Note: the PDK is modified. The flow below ran on IHP SG13G2 with a modified .lib file, in which the cells' delays, pin capacitances and power were randomly rescaled. The results are therefore not those of the original IHP SG13G2. The other PDK files (.lef, .gds, wire RC) are unchanged.

`src/rtl/mem_port_arbiter_if.sv`:
```
// Purpose : bundles the fetch port, data port and memory port of mem_port_arbiter.
// Latency : n/a (signal bundle only).
// Backpressure: requesters hold req and request fields stable until the matching gnt.
//
// Ports (arbiter view, modport slave):
//   fetch : if_req, if_addr, if_flush  -> if_gnt, if_valid, if_rdata
//   data  : dm_req, dm_we, dm_addr, dm_wdata -> dm_gnt, dm_valid, dm_rdata
//   memory: mem_ce, mem_we, mem_addr, mem_wdata -> mem_rdata (combinational read)
// The master modport is the mirror image, used by whatever drives the requests
// and models the memory.

interface mem_port_arbiter_if;

  // fetch requester
  logic        if_req;
  logic [31:0] if_addr;
  logic        if_flush;
  logic        if_gnt;
  logic        if_valid;
  logic [31:0] if_rdata;

  // data requester
  logic        dm_req;
  logic        dm_we;
  logic [31:0] dm_addr;
  logic [31:0] dm_wdata;
  logic        dm_gnt;
  logic        dm_valid;
  logic [31:0] dm_rdata;

  // shared memory port
  logic        mem_ce;
  logic        mem_we;
  logic [31:0] mem_addr;
  logic [31:0] mem_wdata;
  logic [31:0] mem_rdata;

  modport slave (
    input  if_req, if_addr, if_flush,
    output if_gnt, if_valid, if_rdata,
    input  dm_req, dm_we, dm_addr, dm_wdata,
    output dm_gnt, dm_valid, dm_rdata,
    output mem_ce, mem_we, mem_addr, mem_wdata,
    input  mem_rdata
  );

  modport master (
    output if_req, if_addr, if_flush,
    input  if_gnt, if_valid, if_rdata,
    output dm_req, dm_we, dm_addr, dm_wdata,
    input  dm_gnt, dm_valid, dm_rdata,
    input  mem_ce, mem_we, mem_addr, mem_wdata,
    output mem_rdata
  );

endinterface

```
`src/rtl/mem_port_arbiter.sv`:
```
// Purpose : shares one combinational-read memory port between instruction fetch and data access.
// Latency : gnt in cycle N, memory access in N+1, registered *_valid/*_rdata in N+2; one transaction per cycle.
// Backpressure: data side has fixed priority; a losing requester keeps req high until its gnt.
//
// Ports:
//   clk   - single clock, rising edge
//   rst_n - synchronous active-low reset
//   bus   - mem_port_arbiter_if.slave: fetch port, data port and memory port
// Optional feature: define ARB_STARVE_GUARD_EN to let fetch win after STARVE_MAX
// consecutive data grants that blocked it (STARVE_MAX legal range 1..15).
// Without it data has strict priority and fetch can wait indefinitely.

module mem_port_arbiter #(
  parameter int STARVE_MAX = 4
) (
  input  logic              clk,
  input  logic              rst_n,
  mem_port_arbiter_if.slave bus
);

  if (STARVE_MAX < 1 || STARVE_MAX > 15) begin : g_bad_starve_max
    $error("mem_port_arbiter: STARVE_MAX must be in 1..15");
  end

  typedef enum logic {
    SRC_IF = 1'b0,
    SRC_DM = 1'b1
  } src_t;

  // Transaction sitting in the ACCESS stage.
  typedef struct packed {
    logic        vld;
    src_t        src;
    logic        we;
    logic        kill;   // fetch granted while flush was high: access runs, no response
    logic [31:0] addr;
    logic [31:0] wdata;
  } acc_t;

  acc_t        acc_q;
  logic        if_win;
  logic        dm_win;
  logic        force_if;
  logic        fetch_ret;
  logic        data_ret;
  logic        if_valid_q;
  logic        dm_valid_q;
  logic [31:0] if_rdata_q;
  logic [31:0] dm_rdata_q;

  // ---------------------------------------------------------------------------
  // Starvation guard
  // ---------------------------------------------------------------------------
`ifdef ARB_STARVE_GUARD_EN
  logic [3:0] starve_cnt;

  assign force_if = bus.if_req && (starve_cnt == 4'(STARVE_MAX));

  // Counts consecutive cycles where fetch was waiting and data took the port.
  // It cannot pass STARVE_MAX: reaching it forces a fetch grant, which clears it.
  always_ff @(posedge clk) begin
    if (!rst_n) begin
      starve_cnt <= 4'd0;
    end else if (!bus.if_req || if_win) begin
      starve_cnt <= 4'd0;
    end else if (dm_win) begin
      starve_cnt <= starve_cnt + 4'd1;
    end
  end
`else
  assign force_if = 1'b0;
`endif

  // ---------------------------------------------------------------------------
  // ARB stage
  // ---------------------------------------------------------------------------
  always_comb begin
    if_win = 1'b0;
    dm_win = 1'b0;
    if (rst_n) begin
      if (force_if) begin
        if_win = 1'b1;
      end else if (bus.dm_req) begin
        dm_win = 1'b1;
      end else if (bus.if_req) begin
        if_win = 1'b1;
      end
    end
  end

  assign bus.if_gnt = if_win;
  assign bus.dm_gnt = dm_win;

  always_ff @(posedge clk) begin
    if (!rst_n) begin
      acc_q <= '0;
    end else begin
      acc_q.vld <= if_win | dm_win;
      if (dm_win) begin
        acc_q.src   <= SRC_DM;
        acc_q.we    <= bus.dm_we;
        acc_q.kill  <= 1'b0;
        acc_q.addr  <= bus.dm_addr;
        acc_q.wdata <= bus.dm_wdata;
      end else if (if_win) begin
        acc_q.src   <= SRC_IF;
        acc_q.we    <= 1'b0;
        acc_q.kill  <= bus.if_flush;
        acc_q.addr  <= bus.if_addr;
        acc_q.wdata <= 32'd0;
      end
    end
  end

  // ---------------------------------------------------------------------------
  // ACCESS stage: drive the memory port from the registered transaction.
  // Enables are gated with rst_n so a write caught by reset never commits.
  // ---------------------------------------------------------------------------
  assign bus.mem_ce    = rst_n & acc_q.vld;
  assign bus.mem_we    = rst_n & acc_q.vld & acc_q.we;
  assign bus.mem_addr  = acc_q.vld ? acc_q.addr : 32'd0;
  assign bus.mem_wdata = (acc_q.vld && acc_q.we) ? acc_q.wdata : 32'd0;

  // ---------------------------------------------------------------------------
  // RESP stage
  // ---------------------------------------------------------------------------
  // A flush seen during the fetch's ACCESS cycle drops its response.
  assign fetch_ret = acc_q.vld && (acc_q.src == SRC_IF) && !acc_q.kill && !bus.if_flush;
  assign data_ret  = acc_q.vld && (acc_q.src == SRC_DM);

  always_ff @(posedge clk) begin
    if (!rst_n) begin
      if_valid_q <= 1'b0;
      dm_valid_q <= 1'b0;
      if_rdata_q <= 32'd0;
      dm_rdata_q <= 32'd0;
    end else begin
      if_valid_q <= fetch_ret;
      dm_valid_q <= data_ret;
      if (fetch_ret) begin
        if_rdata_q <= bus.mem_rdata;
      end
      // Writes only acknowledge; read data keeps its last value.
      if (data_ret && !acc_q.we) begin
        dm_rdata_q <= bus.mem_rdata;
      end
    end
  end

  // A flush in the response cycle also hides a fetch response already registered.
  assign bus.if_valid = if_valid_q & ~bus.if_flush;
  assign bus.if_rdata = if_rdata_q;
  assign bus.dm_valid = dm_valid_q;
  assign bus.dm_rdata = dm_rdata_q;

endmodule

```
`src/flat_wrapper.sv`:
```
// flat-port wrapper written by rule: the top's interface ports become plain ports
module mem_port_arbiter_flat 
#(
  parameter int STARVE_MAX = 4
)
  (clk, rst_n, bus_if_req, bus_if_addr, bus_if_flush, bus_if_gnt, bus_if_valid, bus_if_rdata, bus_dm_req, bus_dm_we, bus_dm_addr, bus_dm_wdata, bus_dm_gnt, bus_dm_valid, bus_dm_rdata, bus_mem_ce, bus_mem_we, bus_mem_addr, bus_mem_wdata, bus_mem_rdata);
  mem_port_arbiter_if bus_i ();
  input  logic clk;
  input  logic rst_n;
  input wire logic [$bits(bus_i.if_req)-1:0] bus_if_req;
  input wire logic [$bits(bus_i.if_addr)-1:0] bus_if_addr;
  input wire logic [$bits(bus_i.if_flush)-1:0] bus_if_flush;
  output wire logic [$bits(bus_i.if_gnt)-1:0] bus_if_gnt;
  output wire logic [$bits(bus_i.if_valid)-1:0] bus_if_valid;
  output wire logic [$bits(bus_i.if_rdata)-1:0] bus_if_rdata;
  input wire logic [$bits(bus_i.dm_req)-1:0] bus_dm_req;
  input wire logic [$bits(bus_i.dm_we)-1:0] bus_dm_we;
  input wire logic [$bits(bus_i.dm_addr)-1:0] bus_dm_addr;
  input wire logic [$bits(bus_i.dm_wdata)-1:0] bus_dm_wdata;
  output wire logic [$bits(bus_i.dm_gnt)-1:0] bus_dm_gnt;
  output wire logic [$bits(bus_i.dm_valid)-1:0] bus_dm_valid;
  output wire logic [$bits(bus_i.dm_rdata)-1:0] bus_dm_rdata;
  output wire logic [$bits(bus_i.mem_ce)-1:0] bus_mem_ce;
  output wire logic [$bits(bus_i.mem_we)-1:0] bus_mem_we;
  output wire logic [$bits(bus_i.mem_addr)-1:0] bus_mem_addr;
  output wire logic [$bits(bus_i.mem_wdata)-1:0] bus_mem_wdata;
  input wire logic [$bits(bus_i.mem_rdata)-1:0] bus_mem_rdata;
  assign bus_i.if_req = bus_if_req;
  assign bus_i.if_addr = bus_if_addr;
  assign bus_i.if_flush = bus_if_flush;
  assign bus_if_gnt = bus_i.if_gnt;
  assign bus_if_valid = bus_i.if_valid;
  assign bus_if_rdata = bus_i.if_rdata;
  assign bus_i.dm_req = bus_dm_req;
  assign bus_i.dm_we = bus_dm_we;
  assign bus_i.dm_addr = bus_dm_addr;
  assign bus_i.dm_wdata = bus_dm_wdata;
  assign bus_dm_gnt = bus_i.dm_gnt;
  assign bus_dm_valid = bus_i.dm_valid;
  assign bus_dm_rdata = bus_i.dm_rdata;
  assign bus_mem_ce = bus_i.mem_ce;
  assign bus_mem_we = bus_i.mem_we;
  assign bus_mem_addr = bus_i.mem_addr;
  assign bus_mem_wdata = bus_i.mem_wdata;
  assign bus_i.mem_rdata = bus_mem_rdata;
  mem_port_arbiter #(.STARVE_MAX(STARVE_MAX)) u_core (.clk(clk), .rst_n(rst_n), .bus(bus_i));
endmodule
```
`config.mk`:
```
export PLATFORM = ihp-sg13g2
export DESIGN_NAME = mem_port_arbiter_flat
export DESIGN_NICKNAME = d
export VERILOG_FILES = /design/src/rtl/mem_port_arbiter_if.sv /design/src/rtl/mem_port_arbiter.sv /design/src/flat_wrapper.sv
export SDC_FILE = /design/constraint.sdc
export NUM_CORES = 1
export LEC_CHECK = 0
export BUFFER_PORTS_ARGS = -buffer_cell sg13g2_buf_4
export CAP_MARGIN = 20
export CORE_MARGIN = 18
export CORE_UTILIZATION = 23
export DETAILED_ROUTE_END_ITERATION = 8
export LIB_FILES = /design/modified/sg13g2_stdcell_typ_1p20V_25C.lib
export PLACE_DENSITY_LB_ADDON = 0.12
export SLEW_MARGIN = 20
export SYNTH_ARGS = -nofsm -noshare
export SYNTH_HDL_FRONTEND = slang
export SYNTH_SLANG_ARGS = --single-unit
```
`constraint.sdc`:
```
create_clock -name clk -period 2.75 [get_ports clk]
set_input_delay 0.275 -clock clk [delete_from_list [all_inputs] [get_ports clk]]
set_output_delay 0.275 -clock clk [all_outputs]
set_load 0.005 [all_outputs]
```
`ihp-sg13g2_excerpts/config.mk`:
```
# Some lines of ihp-sg13g2/config.mk
# A value set with ?= is a default, which the design's own settings replace.
export DONT_USE_CELLS += \
sg13g2_lgcp_1 \
sg13g2_sighold \
sg13g2_slgcp_1 \
sg13g2_dfrbp_2
export MIN_ROUTING_LAYER    ?= Metal2
export MAX_ROUTING_LAYER    ?= Metal5
```
`ihp-sg13g2_excerpts/tech.lef`:
```
# Some lines of ihp-sg13g2/lef/sg13g2_tech.lef
LAYER Metal1
  TYPE ROUTING ;
  DIRECTION HORIZONTAL ;
  PITCH 0.42 ;
  WIDTH 0.16 ;
END Metal1
LAYER Metal2
  TYPE ROUTING ;
  DIRECTION VERTICAL ;
  PITCH 0.48 ;
  WIDTH 0.20 ;
END Metal2
LAYER Metal3
  TYPE ROUTING ;
  DIRECTION HORIZONTAL ;
  PITCH 0.42 ;
  WIDTH 0.20 ;
END Metal3
LAYER Metal4
  TYPE ROUTING ;
  DIRECTION VERTICAL ;
  PITCH 0.48 ;
  WIDTH 0.20 ;
END Metal4
LAYER Metal5
  TYPE ROUTING ;
  DIRECTION HORIZONTAL ;
  PITCH 0.42 ;
  WIDTH 0.20 ;
END Metal5
# Some lines of ihp-sg13g2/lef/sg13g2_stdcell.lef
SITE CoreSite
  CLASS CORE ;
  SIZE 0.48 BY 3.78 ;
END CoreSite
```
`ihp-sg13g2_excerpts/setRC.tcl`:
```
# Some lines of ihp-sg13g2/setRC.tcl
# kohm/um and pF/um, for estimates until the routed wires are extracted.
set_layer_rc -layer Metal2 -resistance 2.53519E-03 -capacitance 1.69121E-04
set_layer_rc -layer Metal3 -resistance 1.54329E-03 -capacitance 1.82832E-04
set_layer_rc -layer Metal4 -resistance 6.31424E-04 -capacitance 1.66454E-04
set_layer_rc -layer Metal5 -resistance 6.84051E-04 -capacitance 8.57431E-05
set_wire_rc -signal -resistance 2.07259E-03 -capacitance 1.73072E-04
set_wire_rc -clock -resistance 2.48603E-03 -capacitance 1.44812E-04
```
`ihp-sg13g2_excerpts/modified/cells.lib`:
```
/* modified .lib (not the original values) */
/* An excerpt, not the whole library; the values are the modified ones that the flow read. It holds,
   for a selection of cell families, the type with the most instances after synthesis of the first
   run. It also covers part of the worst setup path after synthesis of the first run. Delay tables
   are given for some arcs of that path, cut to the rows and columns near its slews and loads. Of an
   arc's conditions, only those that set its delay on the path are kept. The other tables are
   samples, cut to their first index points. Other cells, attributes and tables are omitted. */
/* /design/modified/sg13g2_stdcell_typ_1p20V_25C.lib (modified) */
library (sg13g2_stdcell_typ_1p20V_25C) {
  delay_model : table_lookup;
  capacitive_load_unit (1,pf);
  leakage_power_unit : "1pW";
  time_unit : "1ns";
  voltage_unit : "1V";
  nom_voltage : 1.2;
  power_lut_template (POWER_7x7ds1) {
    variable_1 : input_transition_time;
    variable_2 : total_output_net_capacitance;
  }
  lu_table_template (TIMING_DELAY_7x7ds1) {
    variable_1 : input_net_transition;
    variable_2 : total_output_net_capacitance;
  }
  power_lut_template (passive_POWER_7x1ds1) {
    variable_1 : input_transition_time;
  }
  cell (sg13g2_a21oi_1) {
    area : 9.072;
    cell_leakage_power : 75.5548;
    pin (Y) {
      direction : "output";
      function : "!((A1*A2)+B1)";
      timing () {
        related_pin : "A1";
        timing_sense : negative_unate;
        timing_type : combinational;
        cell_rise (TIMING_DELAY_7x7ds1) {
          index_1 ("0.0186, 0.0966");
          index_2 ("0.001, 0.0234, 0.039");
          values ( \
            "0.0623906, 0.237675, 0.357419", \
            "0.0966216, 0.280845, 0.401153" \
          );
        }
      }
    }
    pin (A1) {
      direction : "input";
      capacitance : 0.00289336;
    }
    pin (A2) {
      direction : "input";
      capacitance : 0.00292751;
    }
    pin (B1) {
      direction : "input";
      capacitance : 0.00276316;
    }
  }
  cell (sg13g2_and2_1) {
    area : 9.072;
    cell_leakage_power : 99.0792;
    pin (X) {
      direction : "output";
      function : "(A*B)";
      timing () {
        related_pin : "A";
        timing_sense : positive_unate;
        timing_type : combinational;
        cell_rise (TIMING_DELAY_7x7ds1) {
          index_1 ("0.0186, 0.0966");
          index_2 ("0.001, 0.0234");
          values ( \
            "0.0868497, 0.176957", \
            "0.129018, 0.220401" \
          );
        }
      }
      internal_power () {
        related_pin : "B";
        rise_power (POWER_7x7ds1) {
          index_1 ("0.0186, 0.0966, 0.174");
          index_2 ("0.001, 0.0234, 0.039");
          values ( \
            "0.00651595, 0.00685155, 0.00685351", \
            "0.00631038, 0.0066108, 0.00669113", \
            "0.00627293, 0.00652335, 0.00655234" \
          );
        }
      }
    }
    pin (A) {
      direction : "input";
      capacitance : 0.00236458;
    }
    pin (B) {
      direction : "input";
      capacitance : 0.00235859;
    }
  }
  cell (sg13g2_buf_2) {
    area : 9.072;
    cell_leakage_power : 203.33;
    pin (X) {
      direction : "output";
      function : "A";
    }
    pin (A) {
      direction : "input";
      capacitance : 0.00199064;
    }
  }
  cell (sg13g2_buf_8) {
    area : 23.5872;
    pin (X) {
      direction : "output";
      function : "A";
      timing () {
        related_pin : "A";
        timing_sense : positive_unate;
        timing_type : combinational;
        cell_fall (TIMING_DELAY_7x7ds1) {
          index_1 ("0.0186, 0.0966, 0.174");
          index_2 ("0.001, 0.1872");
          values ( \
            "0.0655624, 0.133727", \
            "0.104206, 0.173629", \
            "0.129934, 0.201608" \
          );
        }
      }
    }
    pin (A) {
      direction : "input";
      capacitance : 0.00650999;
    }
  }
  cell (sg13g2_dfrbpq_1) {
    area : 48.9888;
    cell_leakage_power : 484.99;
    pin (Q) {
      direction : "output";
      function : "IQ";
      timing () {
        related_pin : "CLK";
        timing_sense : non_unate;
        timing_type : rising_edge;
        cell_rise (TIMING_DELAY_7x7ds1) {
          index_1 ("0.0186, 0.0966, 0.174");
          index_2 ("0.001, 0.0234, 0.039");
          values ( \
            "0.217274, 0.307963, 0.368172", \
            "0.269497, 0.360986, 0.421356", \
            "0.305177, 0.396498, 0.456853" \
          );
        }
      }
    }
    pin (CLK) {
      direction : "input";
      capacitance : 0.00224344;
      internal_power () {
        rise_power (passive_POWER_7x1ds1) {
          index_1 ("0.0186, 0.0966");
          values ( \
            "0.00927931, 0.00895482" \
          );
        }
      }
    }
    pin (D) {
      direction : "input";
      capacitance : 0.00114989;
    }
    pin (RESET_B) {
      direction : "input";
      capacitance : 0.00412019;
    }
    ff (IQ,IQN) {
      clear : "RESET_B'";
      clocked_on : "CLK";
      next_state : "D";
    }
  }
  cell (sg13g2_inv_1) {
    area : 5.4432;
    cell_leakage_power : 49.1425;
    pin (Y) {
      direction : "output";
      function : "!(A)";
    }
    pin (A) {
      direction : "input";
      capacitance : 0.00252336;
    }
  }
  cell (sg13g2_inv_2) {
    area : 7.2576;
    pin (Y) {
      direction : "output";
      function : "!(A)";
      timing () {
        related_pin : "A";
        timing_sense : negative_unate;
        timing_type : combinational;
        cell_fall (TIMING_DELAY_7x7ds1) {
          index_1 ("0.0186, 0.0966");
          index_2 ("0.001, 0.0468, 0.078");
          values ( \
            "0.0193791, 0.0802669, 0.118895", \
            "0.0383243, 0.131319, 0.173645" \
          );
        }
      }
    }
    pin (A) {
      direction : "input";
      capacitance : 0.00499389;
    }
  }
  cell (sg13g2_mux2_1) {
    area : 18.144;
    cell_leakage_power : 165.047;
    pin (X) {
      direction : "output";
      function : "(!S*A0)+(S*A1)";
      timing () {
        related_pin : "S";
        timing_sense : negative_unate;
        timing_type : combinational;
        when : "(A0 * !A1)";
        cell_rise (TIMING_DELAY_7x7ds1) {
          index_1 ("0.0186, 0.0966");
          index_2 ("0.001, 0.0234");
          values ( \
            "0.117873, 0.1885", \
            "0.15184, 0.222573" \
          );
        }
      }
      internal_power () {
        related_pin : "S";
        rise_power (POWER_7x7ds1) {
          index_1 ("0.0186, 0.0966");
          index_2 ("0.001, 0.0234");
          values ( \
            "0.00943984, 0.00983566", \
            "0.00934485, 0.0097206" \
          );
        }
      }
    }
    pin (A0) {
      direction : "input";
      capacitance : 0.00191858;
    }
    pin (A1) {
      direction : "input";
      capacitance : 0.00199038;
    }
    pin (S) {
      direction : "input";
      capacitance : 0.00348471;
    }
  }
  cell (sg13g2_nand2_1) {
    area : 7.2576;
    cell_leakage_power : 79.6207;
    pin (Y) {
      direction : "output";
      function : "!(A*B)";
      timing () {
        related_pin : "A";
        timing_sense : negative_unate;
        timing_type : combinational;
        cell_rise (TIMING_DELAY_7x7ds1) {
          index_1 ("0.0186, 0.0966, 0.174");
          index_2 ("0.001, 0.0234, 0.039");
          values ( \
            "0.036576, 0.139845, 0.209455", \
            "0.070366, 0.208516, 0.280609", \
            "0.0872287, 0.262926, 0.343629" \
          );
        }
      }
    }
    pin (A) {
      direction : "input";
      capacitance : 0.00259734;
    }
    pin (B) {
      direction : "input";
      capacitance : 0.00268031;
    }
  }
  cell (sg13g2_nor2_1) {
    area : 7.2576;
    cell_leakage_power : 54.7295;
    pin (Y) {
      direction : "output";
      function : "!(A+B)";
      timing () {
        related_pin : "A";
        timing_sense : negative_unate;
        timing_type : combinational;
        cell_rise (TIMING_DELAY_7x7ds1) {
          index_1 ("0.0186, 0.0966");
          index_2 ("0.001, 0.0234, 0.039");
          values ( \
            "0.0381726, 0.157354, 0.239053", \
            "0.0597056, 0.185676, 0.26765" \
          );
        }
      }
    }
    pin (A) {
      direction : "input";
      capacitance : 0.00252376;
    }
    pin (B) {
      direction : "input";
      capacitance : 0.00242282;
    }
  }
  cell (sg13g2_o21ai_1) {
    area : 9.072;
    cell_leakage_power : 78.5168;
    pin (Y) {
      direction : "output";
      function : "!((A1+A2)*B1)";
      timing () {
        related_pin : "A1";
        timing_sense : negative_unate;
        timing_type : combinational;
        cell_rise (TIMING_DELAY_7x7ds1) {
          index_1 ("0.0186, 0.0966");
          index_2 ("0.001, 0.0234, 0.039");
          values ( \
            "0.0675099, 0.225863, 0.334294", \
            "0.0963018, 0.258592, 0.367309" \
          );
        }
      }
    }
    pin (A1) {
      direction : "input";
      capacitance : 0.00249495;
    }
    pin (A2) {
      direction : "input";
      capacitance : 0.00247204;
    }
    pin (B1) {
      direction : "input";
      capacitance : 0.00237513;
    }
  }
  cell (sg13g2_or4_1) {
    area : 14.5152;
    cell_leakage_power : 96.805;
    pin (X) {
      direction : "output";
      function : "(A+B+C+D)";
      timing () {
        related_pin : "D";
        timing_sense : positive_unate;
        timing_type : combinational;
        cell_fall (TIMING_DELAY_7x7ds1) {
          index_1 ("0.0186, 0.0966, 0.174");
          index_2 ("0.001, 0.0234");
          values ( \
            "0.202632, 0.327512", \
            "0.239869, 0.365259", \
            "0.274389, 0.400353" \
          );
        }
      }
    }
    pin (A) {
      direction : "input";
      capacitance : 0.00222555;
    }
    pin (B) {
      direction : "input";
      capacitance : 0.00214755;
    }
    pin (C) {
      direction : "input";
      capacitance : 0.00211938;
    }
    pin (D) {
      direction : "input";
      capacitance : 0.00204877;
    }
  }
  cell (sg13g2_tiehi) {
    area : 7.2576;
    cell_leakage_power : 70.8406;
    pin (L_HI) {
      direction : "output";
      function : "1";
    }
  }
}
```
(results with the modified .lib)
Yosys cells after proc, flatten, opt, wreduce, memory -nomap -nowiden
Cells that the tools add are included.
W data, S select, Z words.

word-level totals
  register bits after elaboration = 134
  memories = 0
  memory bits (read-only) = 0
  bits in latches = 0
  RAM bits = 0
  bits of input ports = 134

operators by class
  muxes and demuxes = 9
  order comparisons = 0
  divide/modulo/power cells = 0
  reductions and logical operators = 11
  eq/ne operators = 0
  multipliers = 0
  bitwise logic cells = 7
  shifts and indexed selects = 0
  add/sub/neg operators = 0

operator list
  cell                 number
  $mux W67             2
  $mux W32             2
  $logic_and A1 B1 Y1  6
  $mux W1              5
  $and A1 B1 Y1        3
  $logic_not A1 Y1     3
  $not A1 Y1           3
  $reduce_bool A2 Y1   1
  $reduce_or A2 Y1     1
  $or A1 B1 Y1         1

Logic depth before layout (Yosys ltp)
Gate-level depths: netlist of the first run.

  word-level depth = 5
  mapped depth = 6
  mapped depth without buffers = 3

Worst setup path before layout of the first run
Ideal clock, no wire load.

  path kind = reg2reg
  start = reg u_core.acc_q[67] (netlist name)
  end = reg u_core.if_rdata_q[10], in the netlist u_core.bus.if_rdata[10]
  required time = 2.587 ns
  cell stages (with the launch flop) = 7
  path slack = 1.720 ns
  arrival = 0.866 ns
  cells stage by stage = dfrbpq_1 buf_8 inv_2 or4_1 buf_4 buf_8 mux2_1

between the ends
  cells in the longest elaborated chain, start to end = 3

RTL lines
  what                               line                     RTL
  start: declaration                 mem_port_arbiter.sv:40   acc_t acc_q;
  $logic_and A1 B1 Y1 (3 in series)  mem_port_arbiter.sv:128  assign fetch_ret = acc_q.vld && (acc_q.src == SRC_IF) && !acc_q.kill && !bus.if_flush;
  end signal: assignment             mem_port_arbiter.sv:141  if_rdata_q <= bus.mem_rdata;
  end: declaration                   mem_port_arbiter.sv:48   logic [31:0] if_rdata_q;

Every way passes these cells.
A chain may end at the register's enable or synchronous reset.

Worst setup path after layout of the first run
  start = reg u_core.acc_q[67] (netlist name)
  end = out bus_mem_wdata[5]

between the ends
  cells in the longest elaborated chain, start to end = 2

RTL lines
  what                 line                     RTL
  $logic_and A1 B1 Y1  mem_port_arbiter.sv:122  assign bus.mem_wdata = (acc_q.vld && acc_q.we) ? acc_q.wdata : 32'd0;
  $mux W32             mem_port_arbiter.sv:122
  end: declaration     flat_wrapper.sv:26       output wire logic [$bits(bus_i.mem_wdata)-1:0] bus_mem_wdata;

Every way passes these cells.

Cells and area after synthesis of the first run, for the excerpt's cell types
instances and area
  cell             number  area of all instances (µm²)
  and2_1           166     1506.0
  dfrbpq_1         134     6564.5
  a21oi_1          65      589.7
  o21ai_1          65      589.7
  nand2_1          64      464.5
  inv_1            34      185.1
  mux2_1           33      598.8
  buf_2            23      208.7
  buf_8            9       212.3
  nor2_1           4       29.0
  inv_2            3       21.8
  or4_1            1       14.5
  tiehi            1       7.3
  other types (9)  93      892.6
  total            695     11884.3

Worst setup path after synthesis of the first run, arc by arc
Ideal clock, no wire load.

launch
  path kind = reg2reg
  launch clock arrival = 0.0000 ns

arcs
  cell      timing arc  transitions   input transition (ns)  fanout  load (pF)  arc delay (ns)
  dfrbpq_1  CLK to Q    rise to rise  0.0000                 1       0.0066     0.2275
  buf_8     A to X      rise to rise  0.0538                 8       0.0203     0.0838
  inv_2     A to Y      rise to fall  0.0263                 2       0.0045     0.0262
  or4_1     D to X      fall to fall  0.0165                 1       0.0027     0.2110
  buf_4     A to X      fall to fall  0.0592                 6       0.0296     0.1060
  buf_8     A to X      fall to fall  0.0398                 10      0.0345     0.0884
  mux2_1    S to X      fall to rise  0.0302                 1       0.0011     0.1234

end of the path
  arrival = 0.8663 ns
  required time = 2.5865 ns
  path slack = 1.7203 ns

(results with the modified .lib)
==> results of run 1 <==
==> placed cells by master (no fill, tap or decap), types with 4 or more instances in the layout <==
cell and count:
buf_8 33, nand2b_1 32, buf_4 267, inv_1 40, dfrbpq_1 134, tiehi 134, buf_1 74, a21oi_1 65
and2_1 166, nand2_1 64, buf_16 16, nand3_1 32, mux2_1 33, o21ai_1 65, nor2_1 4
==> critical path: cells and delay by family (launching register included) <==
family / cells / cell delay (ns)
AND/OR/NAND/NOR: 2 / 0.41
buffers and inverters: 3 / 0.51
flip-flops: 1 / 0.30
==> state kept, by name, summed over array words and instances (netlist names) <==
register             count
u_core.acc_q            68
u_core.bus.dm_valid      1
u_core.bus.if_rdata     32
u_core.bus.dm_rdata     32
u_core.if_valid_q        1
==> cells in the mapped netlist, drive strengths merged <==
master | n | area, sq um
nor2 | 4 | 29.0
buf | 55 | 668
dfrbpq | 134 | 6560
mux2 | 33 | 599
o21ai | 65 | 590
and2 | 166 | 1510
nand2 | 65 | 475
nand2b | 32 | 290
inv | 37 | 207
nand3 | 32 | 290
or4 | 1 | 14.5
a21oi | 65 | 590
nand3b | 1 | 12.7
a22oi | 1 | 10.8
tiehi | 1 | 7.26
nor2b | 3 | 30.8
==> per-layer routing <==
metal | routed length [microns] | track usage [%] | vias to the layer above
Metal2 | 16500 | 14.0 | 2543
Metal5 | 0 | 0 | -
Metal4 | 122 | 0 | 0
Metal1 | - | - | 3169
Metal3 | 15500 | 10.9 | 11
==> where the power goes <==
part	internal (mW)	total, mW	switching, mW
logic	0.180	0.338	0.158
registers	2.31	2.34	0.0294
clock network	1.28	1.91	0.630
==> final cells by class <==
cell class,count,area [sq um]
fillers,3310,32500
flip-flops and latches,134,6560
multi-input cells,468,4440
repair buffers,343,4430
clock buffers,49,1500
tie cells,134,973
inverters,37,207
clock inverters,6,32.7
==> stage by stage <==
| stage | worst slack (ns) | power, mW | utilization (%) |
|---|---|---|---|
| 6_report | 0.906 | 4.58 | 35.8 |
| 5_1_grt | 0.712 | 4.80 | 35.8 |
| 4_1_cts | 0.843 | 4.65 | 35.8 |
| 3_5_place_dp | 0.949 | 2.70 | 32.8 |
| 3_3_place_gp | 0.977 | 2.70 | 32.8 |
| 2_1_floorplan | 1.72 | 2.51 | - |
==> cell families (layout without fill, tap and decap cells) <==
kind of cell | Yosys count | in the layout | synth area share [%]
muxes | 33 | 33 | 5.04
and+or+nand+nor | 304 | 304 | 22.3
other | 1 | 134 | 0.0611
buffers and inverters | 92 | 435 | 7.36
DFF | 134 | 134 | 55.2
AOI/OAI and AO/OA | 131 | 131 | 10.0
==> worst paths after layout <==
| kind | cells past startpoint | startpoint | end | slack (ns) |
|---|---|---|---|---|
| min reg2reg | 2 | u_core.acc_q[30]$_SDFFE_PN0P_ | u_core.acc_q[30]$_SDFFE_PN0P_ | 0.37 |
| max reg2reg | 5 | u_core.acc_q[67]$_SDFF_PN0_ | u_core.bus.dm_rdata[4]$_SDFFE_PN0P_ | 1.15 |
| max | 5 | u_core.acc_q[67]$_SDFF_PN0_ | bus_mem_wdata[5] | 0.91 |
| min | 3 | bus_dm_wdata[26] | u_core.acc_q[26]$_SDFFE_PN0P_ | 0.12 |
==> flow_summary.yaml, run 1 <==
timing:
  fin_skew_ns: 0.00414
  hold_violations: 0
  relSlewSlack_pct: 81.3
  finalSetupViolations: 0
  period_needed_ns: 1.84
  whs_ns: 0.121
  rsz0062_at_grt: "no"
  finalMaxSlewViolations: 0
  worstMarginPinSlew_ns: 0.470
  finalCritPeriodShare_pct: 67.0
  tns_ns: 0
  fanout_violations: 1
  fmax_mhz: 542
pwr:
  power_density_nw_per_um2: 253
  vdd.ir_drop.worst_mv: 2.69
  p_leak_nw: 2570
finish:
  area_growth_pct: 52.7
  antenna_cells: 0
  nets: 1301
  design_area_sq_um: 18100
  drive_gt1_share_pct: 27.6
  fin_cells: 1171
placed_design:
  placed_cell_area_sq_um: 16600
  dp_cells: 1116
  place.gp.congestion: 0.551
  numPortBuffers: 267
  dpl.hpwl_mm: 26.5
setup_path:
  path_max_fanout: 8
  critPathMaxStageDelay_ns: 0.30
  worstPathArrival_ns: 1.57
  cp_slowest_cell: "dfrbpq_1"
  cp_data_required_time_ns: 2.48
  worstPathCellList: "and2_1 -> buf_1 -> buf_1 -> and2_1 -> buf_4"
  start_kind: "flip-flop"
  end_kind: "output pin"
  critPathKind: "reg2out"
clock_tree:
  postCtsSetupRepairBufs: 0
  clock_path_buffers: 3
  ctsRootBufferMaster: "buf_8"
  cts_tree: "built"
  numCtsBuffers: 49
  holdBufCountCts: 0
  cts_num_sinks: 134
  cts.clk_slew.worst_paths_ns: 0.03
  worstSkewPairLatency_ns: 0.34
  cts_max_level: 5
  cts_resized: 0
run_status:
  violations: "fanout limit"
  status: "finished with violations"
global_routing:
  grt_max_degree: 17
  globalRouteOverflowTotal: 0
  grt_usage_pct: 6.15
  grt_pass1_wl_mm: 47.4
  first_global_vias: 6405
  antenna_found_initial: 0
drt:
  ant_nets: 0
  firstDrtPassIters: 4
  vias_per_cell: 4.89
  wl_per_cell_microns: 27.5
  drc_errors: 0
  drt_iter0_drc: 189
  drt-total-wl_mm: 32.2
  vias: 5723
logic_synthesis:
  avgSynthCellArea_sq_um: 17.1
  synth_seq_cells: 134
  yosys_warnings: 1
  synth_cell_types: 22
  synthCells: 695
  synth-seq-area-share_pct: 55.2
  syn_area_sq_um: 11900
floorplanning:
  die_h_microns: 263
  placementRows: 59
  n_tap_cell: 0
  die_w_microns: 263
  core_area_sq_um: 50600
  pin_count: 268
  die-area_sq_um: 69300
  initial_core_util_pct: 23.5
hold_path:
  hold_class: "in2reg"
run:
  drv_cap: 0
(Power assumes the default switching activity.)
==> run 2, diff against run 1 <==
- clock period: 2.75 -> 1.8 ns (I/O delays scaled with it)
(results with the modified .lib)
==> flow_summary.yaml, run 2 (synthesis gave the netlist of run 1 again) <==
drt:
  ant_nets: 0
  vias_per_cell: 4.79
  drt-total-wl_mm: 32.3
  vias: 5651
  wl_per_cell_microns: 27.4
  drt_iter0_drc: 175
  drc_errors: 0
  firstDrtPassIters: 4
timing:
  rsz0062_at_grt: "no"
  hold_violations: 0
  finalMaxSlewViolations: 0
  finalCritPeriodShare_pct: 90.4
  fin_skew_ns: 0.00485
  period_needed_ns: 1.63
  worstMarginPinSlew_ns: 0.205
  fanout_violations: 1
  finalSetupViolations: 0
  whs_ns: 0.0315
  relSlewSlack_pct: 91.8
  fmax_mhz: 614
  tns_ns: 0
setup_path:
  critPathMaxStageDelay_ns: 0.30
  cp_slowest_cell: "dfrbpq_1"
  cp_data_required_time_ns: 1.62
  worstPathArrival_ns: 1.45
  r2r_start: "u_core.acc_q[65]$_SDFFE_PN0P_"
  crit_buf_inv: 4
  worstPathCellList: "buf_1 -> buf_1 -> buf_1 -> and2_1 -> buf_4"
  cpLargestDelayFamily: "buffers and inverters"
  start_kind: "flip-flop"
  critical_path.most_common_cell: "buf_1"
  rr_endpoint: "u_core.bus.dm_rdata[21]$_SDFFE_PN0P_"
  path_max_fanout: 8
  rrSetupSlack_ns: 0.48
  end_kind: "output pin"
  r2r_cells: 6
  critPathKind: "reg2out"
floorplanning:
  die_h_microns: 263
  pin_count: 268
  initial_core_util_pct: 23.5
  n_tap_cell: 0
  core_area_sq_um: 50600
  placementRows: 59
  die_w_microns: 263
  die-area_sq_um: 69300
clock_tree:
  cts.clk_slew.worst_paths_ns: 0.03
  cts_tree: "built"
  postCtsSetupRepairBufs: 0
  cts_max_level: 5
  worstSkewPairLatency_ns: 0.34
  ctsRootBufferMaster: "buf_8"
  clock_path_buffers: 3
  numCtsBuffers: 49
  cts_num_sinks: 134
finish:
  most-common-layout-cells: "267 x buf_4, 165 x and2_1, 134 x dfrbpq_1, 134 x tiehi, 76 x buf_1"
  drive_gt1_share_pct: 27.8
  nets: 1310
  top_register: "u_core.acc_q"
  n_fill_cell: 3276
  area_growth_pct: 53.6
  largest_reg_flops: 68
  antenna_cells: 0
  final_common_cell: "buf_4"
pwr:
  vdd.ir_drop.worst_mv: 5.69
  p_leak_nw: 2580
  power_density_nw_per_um2: 384
placed_design:
  place.gp.congestion: 0.541
  numPortBuffers: 267
  dpl.hpwl_mm: 26.9
run_status:
  status: "finished with violations"
  violations: "fanout limit"
global_routing:
  grtUsagemetal2_pct: 13.6
  grt_max_degree: 17
  grt.busiest_layer: "Metal2"
  grt_usage_pct: 6.14
  globalRouteOverflowTotal: 0
  grt_pass1_wl_mm: 47.6
  first_global_vias: 6469
  grt_use_metal3_pct: 11.2
  antenna_found_initial: 0
  use_metal4_pct: 0
hold_path:
  hold_class: "in2reg"
  holdPathEnd: "u_core.acc_q[6]$_SDFFE_PN0P_"
  hold_depth: 3
  hp-start: "bus_dm_wdata[6]"
run:
  drv_cap: 0
==> run 2: changes by cell type in the layout (fill, tap and decap cells not counted), sizes merged <==
cell,previous run,this run
buf,392,398
dlygate4sd3,0,3
==> run 2: per-stage QoR <==
step | instance area, sq um | instances | total power [mW] | setup slack, ns | util, %
2_1_floorplan | 12800 | 828 | 3.84 | 0.770 | -
3_3_place_gp | 16700 | 1122 | 4.13 | 0.445 | 32.9
3_5_place_dp | 16700 | 1122 | 4.13 | 0.407 | 32.9
4_1_cts | 18200 | 1180 | 7.11 | 0.0352 | 36.0
5_1_grt | 18300 | 1180 | 7.33 | 0.0189 | 36.0
6_report | 18300 | 1180 | 7.00 | 0.172 | 36.0
==> run 2: cell type report <==
class                           count  area [sq um]  share of cell area [%]
Clock buffer                       49          1500                    8.24
Clock inverter                      6          32.7                   0.179
Inverter                           37           207                    1.13
Multi-Input combinational cell    468          4440                    24.3
Sequential cell                   134          6560                    36.0
Tie cell                          134           973                    5.33
Timing Repair Buffer              352          4530                    24.8
==> run 2: timing repair <==
item                                   CTS  global route
setup endpoints to repair                0             8
resized for setup                        0             2
endpoints found under the hold margin    3             0
hold buffers                             3             0
==> run 2: worst max-delay path by stage <==
stage	from	endpoint	slack, ns	cells past startpoint
5_1_grt	u_core.acc_q[67]$_SDFF_PN0_	bus_mem_addr[12]	0.02	5
3_3_place_gp	u_core.acc_q[67]$_SDFF_PN0_	bus_mem_wdata[27]	0.45	5
6_report	u_core.acc_q[67]$_SDFF_PN0_	bus_mem_addr[12]	0.17	5
3_5_place_dp	rst_n	u_core.bus.dm_rdata[9]$_SDFFE_PN0P_	0.41	7
2_1_floorplan	u_core.acc_q[67]$_SDFF_PN0_	u_core.bus.if_rdata[10]$_SDFFE_PN0P_	0.77	6
4_1_cts	u_core.acc_q[67]$_SDFF_PN0_	bus_mem_wdata[21]	0.04	5
==> run 2: per-layer routing <==
layer | up-vias | wire (microns)
Metal1 | 3177 | -
Metal5 | - | 0
Metal3 | 29 | 16100
Metal4 | 0 | 115
Metal2 | 2445 | 16100
==> run 2: where the power goes <==
part	total [mW]	internal, mW	switching (mW)
Clock	2.91	1.95	0.958
Combinational	0.520	0.279	0.241
Sequential	3.57	3.53	0.0455
==> run 2: worst reg2reg max path: stages (launching register included) <==
cell	delay [ns]
dfrbpq_1	0.28
nand3b_1	0.15
buf_2	0.12
buf_1	0.13
buf_1	0.18
nand3_1	0.18
nand2_1	0.09
==> run 3, diff against run 2 <==
- RECOVER_POWER: unset -> 25
- REMOVE_ABC_BUFFERS: unset -> 1
(results with the modified .lib)
==> flow_summary.yaml, run 3 (synthesis gave the netlist of run 1 again) <==
run_status:
  status: "finished with violations"
  violations: "fanout limit"
timing:
  hold_violations: 0
  finalMaxSlewViolations: 0
  period_needed_ns: 1.58
  finalSetupViolations: 0
  finalCritPeriodShare_pct: 87.8
  tns_ns: 0
  fmax_mhz: 633
  fin_skew_ns: 0.00804
  worstMarginPinSlew_ns: 0.387
  rsz0062_at_grt: "no"
  relSlewSlack_pct: 84.6
  fanout_violations: 1
floorplanning:
  die-area_sq_um: 69300
  initial_core_util_pct: 23.5
  pin_count: 268
  die_h_microns: 263
  n_tap_cell: 0
  die_w_microns: 263
  placementRows: 59
  core_area_sq_um: 50600
global_routing:
  globalRouteOverflowTotal: 0
  antenna_found_initial: 0
  grt_usage_pct: 6.07
  grt_max_degree: 17
  first_global_vias: 6332
  grt_pass1_wl_mm: 47.0
run:
  drv_cap: 0
finish:
  antenna_cells: 0
  nets: 1326
  largest_reg_flops: 68
  final_util_pct: 36.4
  final_common_cell: "buf_4"
  area_growth_pct: 55.1
  drive_gt1_share_pct: 24.7
  top_register: "u_core.acc_q"
  most-common-layout-cells: "238 x buf_4, 166 x and2_1, 134 x dfrbpq_1, 134 x tiehi, 86 x buf_1"
setup_path:
  path_max_fanout: 8
  crit_buf_inv: 3
  cpLargestDelayFamily: "simple AND/OR/NAND/NOR gates"
  critPathMaxStageDelay_ns: 0.28
  start_kind: "flip-flop"
  cp_slowest_cell: "dfrbpq_1"
  end_kind: "output pin"
  cp_data_required_time_ns: 1.62
  critPathKind: "reg2out"
  worstPathCellList: "and2_1 -> buf_2 -> buf_1 -> and2_1 -> buf_4"
  critical_path.most_common_cell: "and2_1"
  worstPathArrival_ns: 1.40
drt:
  drt_iter0_drc: 155
  wl_per_cell_microns: 27.0
  ant_nets: 0
  drt-total-wl_mm: 32.3
  firstDrtPassIters: 4
  drc_errors: 0
  vias: 5705
  vias_per_cell: 4.77
clock_tree:
  postCtsSetupRepairBufs: 0
  clock_path_buffers: 3
  cts_max_level: 5
  cts_tree: "built"
  worstSkewPairLatency_ns: 0.35
  cts_num_sinks: 134
  cts.clk_slew.worst_paths_ns: 0.03
  numCtsBuffers: 49
  ctsRootBufferMaster: "buf_8"
pwr:
  total_power_mw: 7.03
  power_density_nw_per_um2: 381
  vdd.ir_drop.worst_mv: 9.87
  p_leak_nw: 2550
placed_design:
  place.gp.congestion: 0.535
  dpl.hpwl_mm: 26.2
  numPortBuffers: 267
hold_path:
  hold_class: "in2reg"
## run 3: changes by cell type in the layout (fill, tap and decap cells not counted), sizes merged
cell         delta
dlygate4sd3    +16
buf            -19
dlygate4sd2    +19
## run 3: repair_timing
item	CTS	global route
hold endpoints to repair	0	19
hold buffers	0	19
gates resized for setup	0	3
endpoints found under the setup margin	0	11
## run 3: metal layers
metal | track usage [%] | wire length, microns | vias up | part of all wire, %
Metal1 | - | - | 3216 | -
Metal2 | 13.8 | 16500 | 2473 | 51
Metal3 | 10.7 | 15700 | 14 | 48
Metal4 | 0 | 133 | 2 | 0.41
Metal5 | 0 | 2 | - | 0.0062
## run 3: worst paths after layout
check | from | endpoint | slack, ns | cells after the start
worst max register to register | u_core.acc_q[65]$_SDFFE_PN0P_ | u_core.bus.dm_rdata[1]$_SDFFE_PN0P_ | 0.40 | 6
worst max-delay path | u_core.acc_q[67]$_SDFF_PN0_ | bus_mem_wdata[25] | 0.22 | 5
worst min-delay path | bus_dm_wdata[9] | u_core.acc_q[9]$_SDFFE_PN0P_ | 0.04 | 3
worst min register to register | u_core.acc_q[16]$_SDFFE_PN0P_ | u_core.acc_q[16]$_SDFFE_PN0P_ | 0.38 | 2
## run 3: tightest hold or removal path, stage by stage
cell	delay, ns
buf_4	0.06
nand2_1	0.05
o21ai_1	0.04
## run 3: power breakdown
group | switching (mW) | total [mW] | internal [mW]
Clock | 0.971 | 2.92 | 1.95
Sequential | 0.0427 | 3.57 | 3.53
Combinational | 0.250 | 0.537 | 0.287
Total | 1.26 | 7.03 | 5.76
## run 3: cell type report
class	count	area, sq um
tie cells	134	973
fillers	3308	32200
flip-flops and latches	134	6560
inverters	37	203
repair buffers	368	4720
clock buffers	49	1500
multi-input cells	468	4430
clock inverters	6	32.7
## run 3: metrics by stage
stage	hold WS (ns)	worst slack [ns]	cells	area, sq um
2_1_floorplan	0.279	-1.27	773	12200
3_3_place_gp	0.367	0.235	1122	16700
3_5_place_dp	0.368	0.306	1122	16700
4_1_cts	0.0000570	0.0114	1177	18200
5_1_grt	0.00150	0.0422	1196	18400
6_report	0.0353	0.219	1196	18400
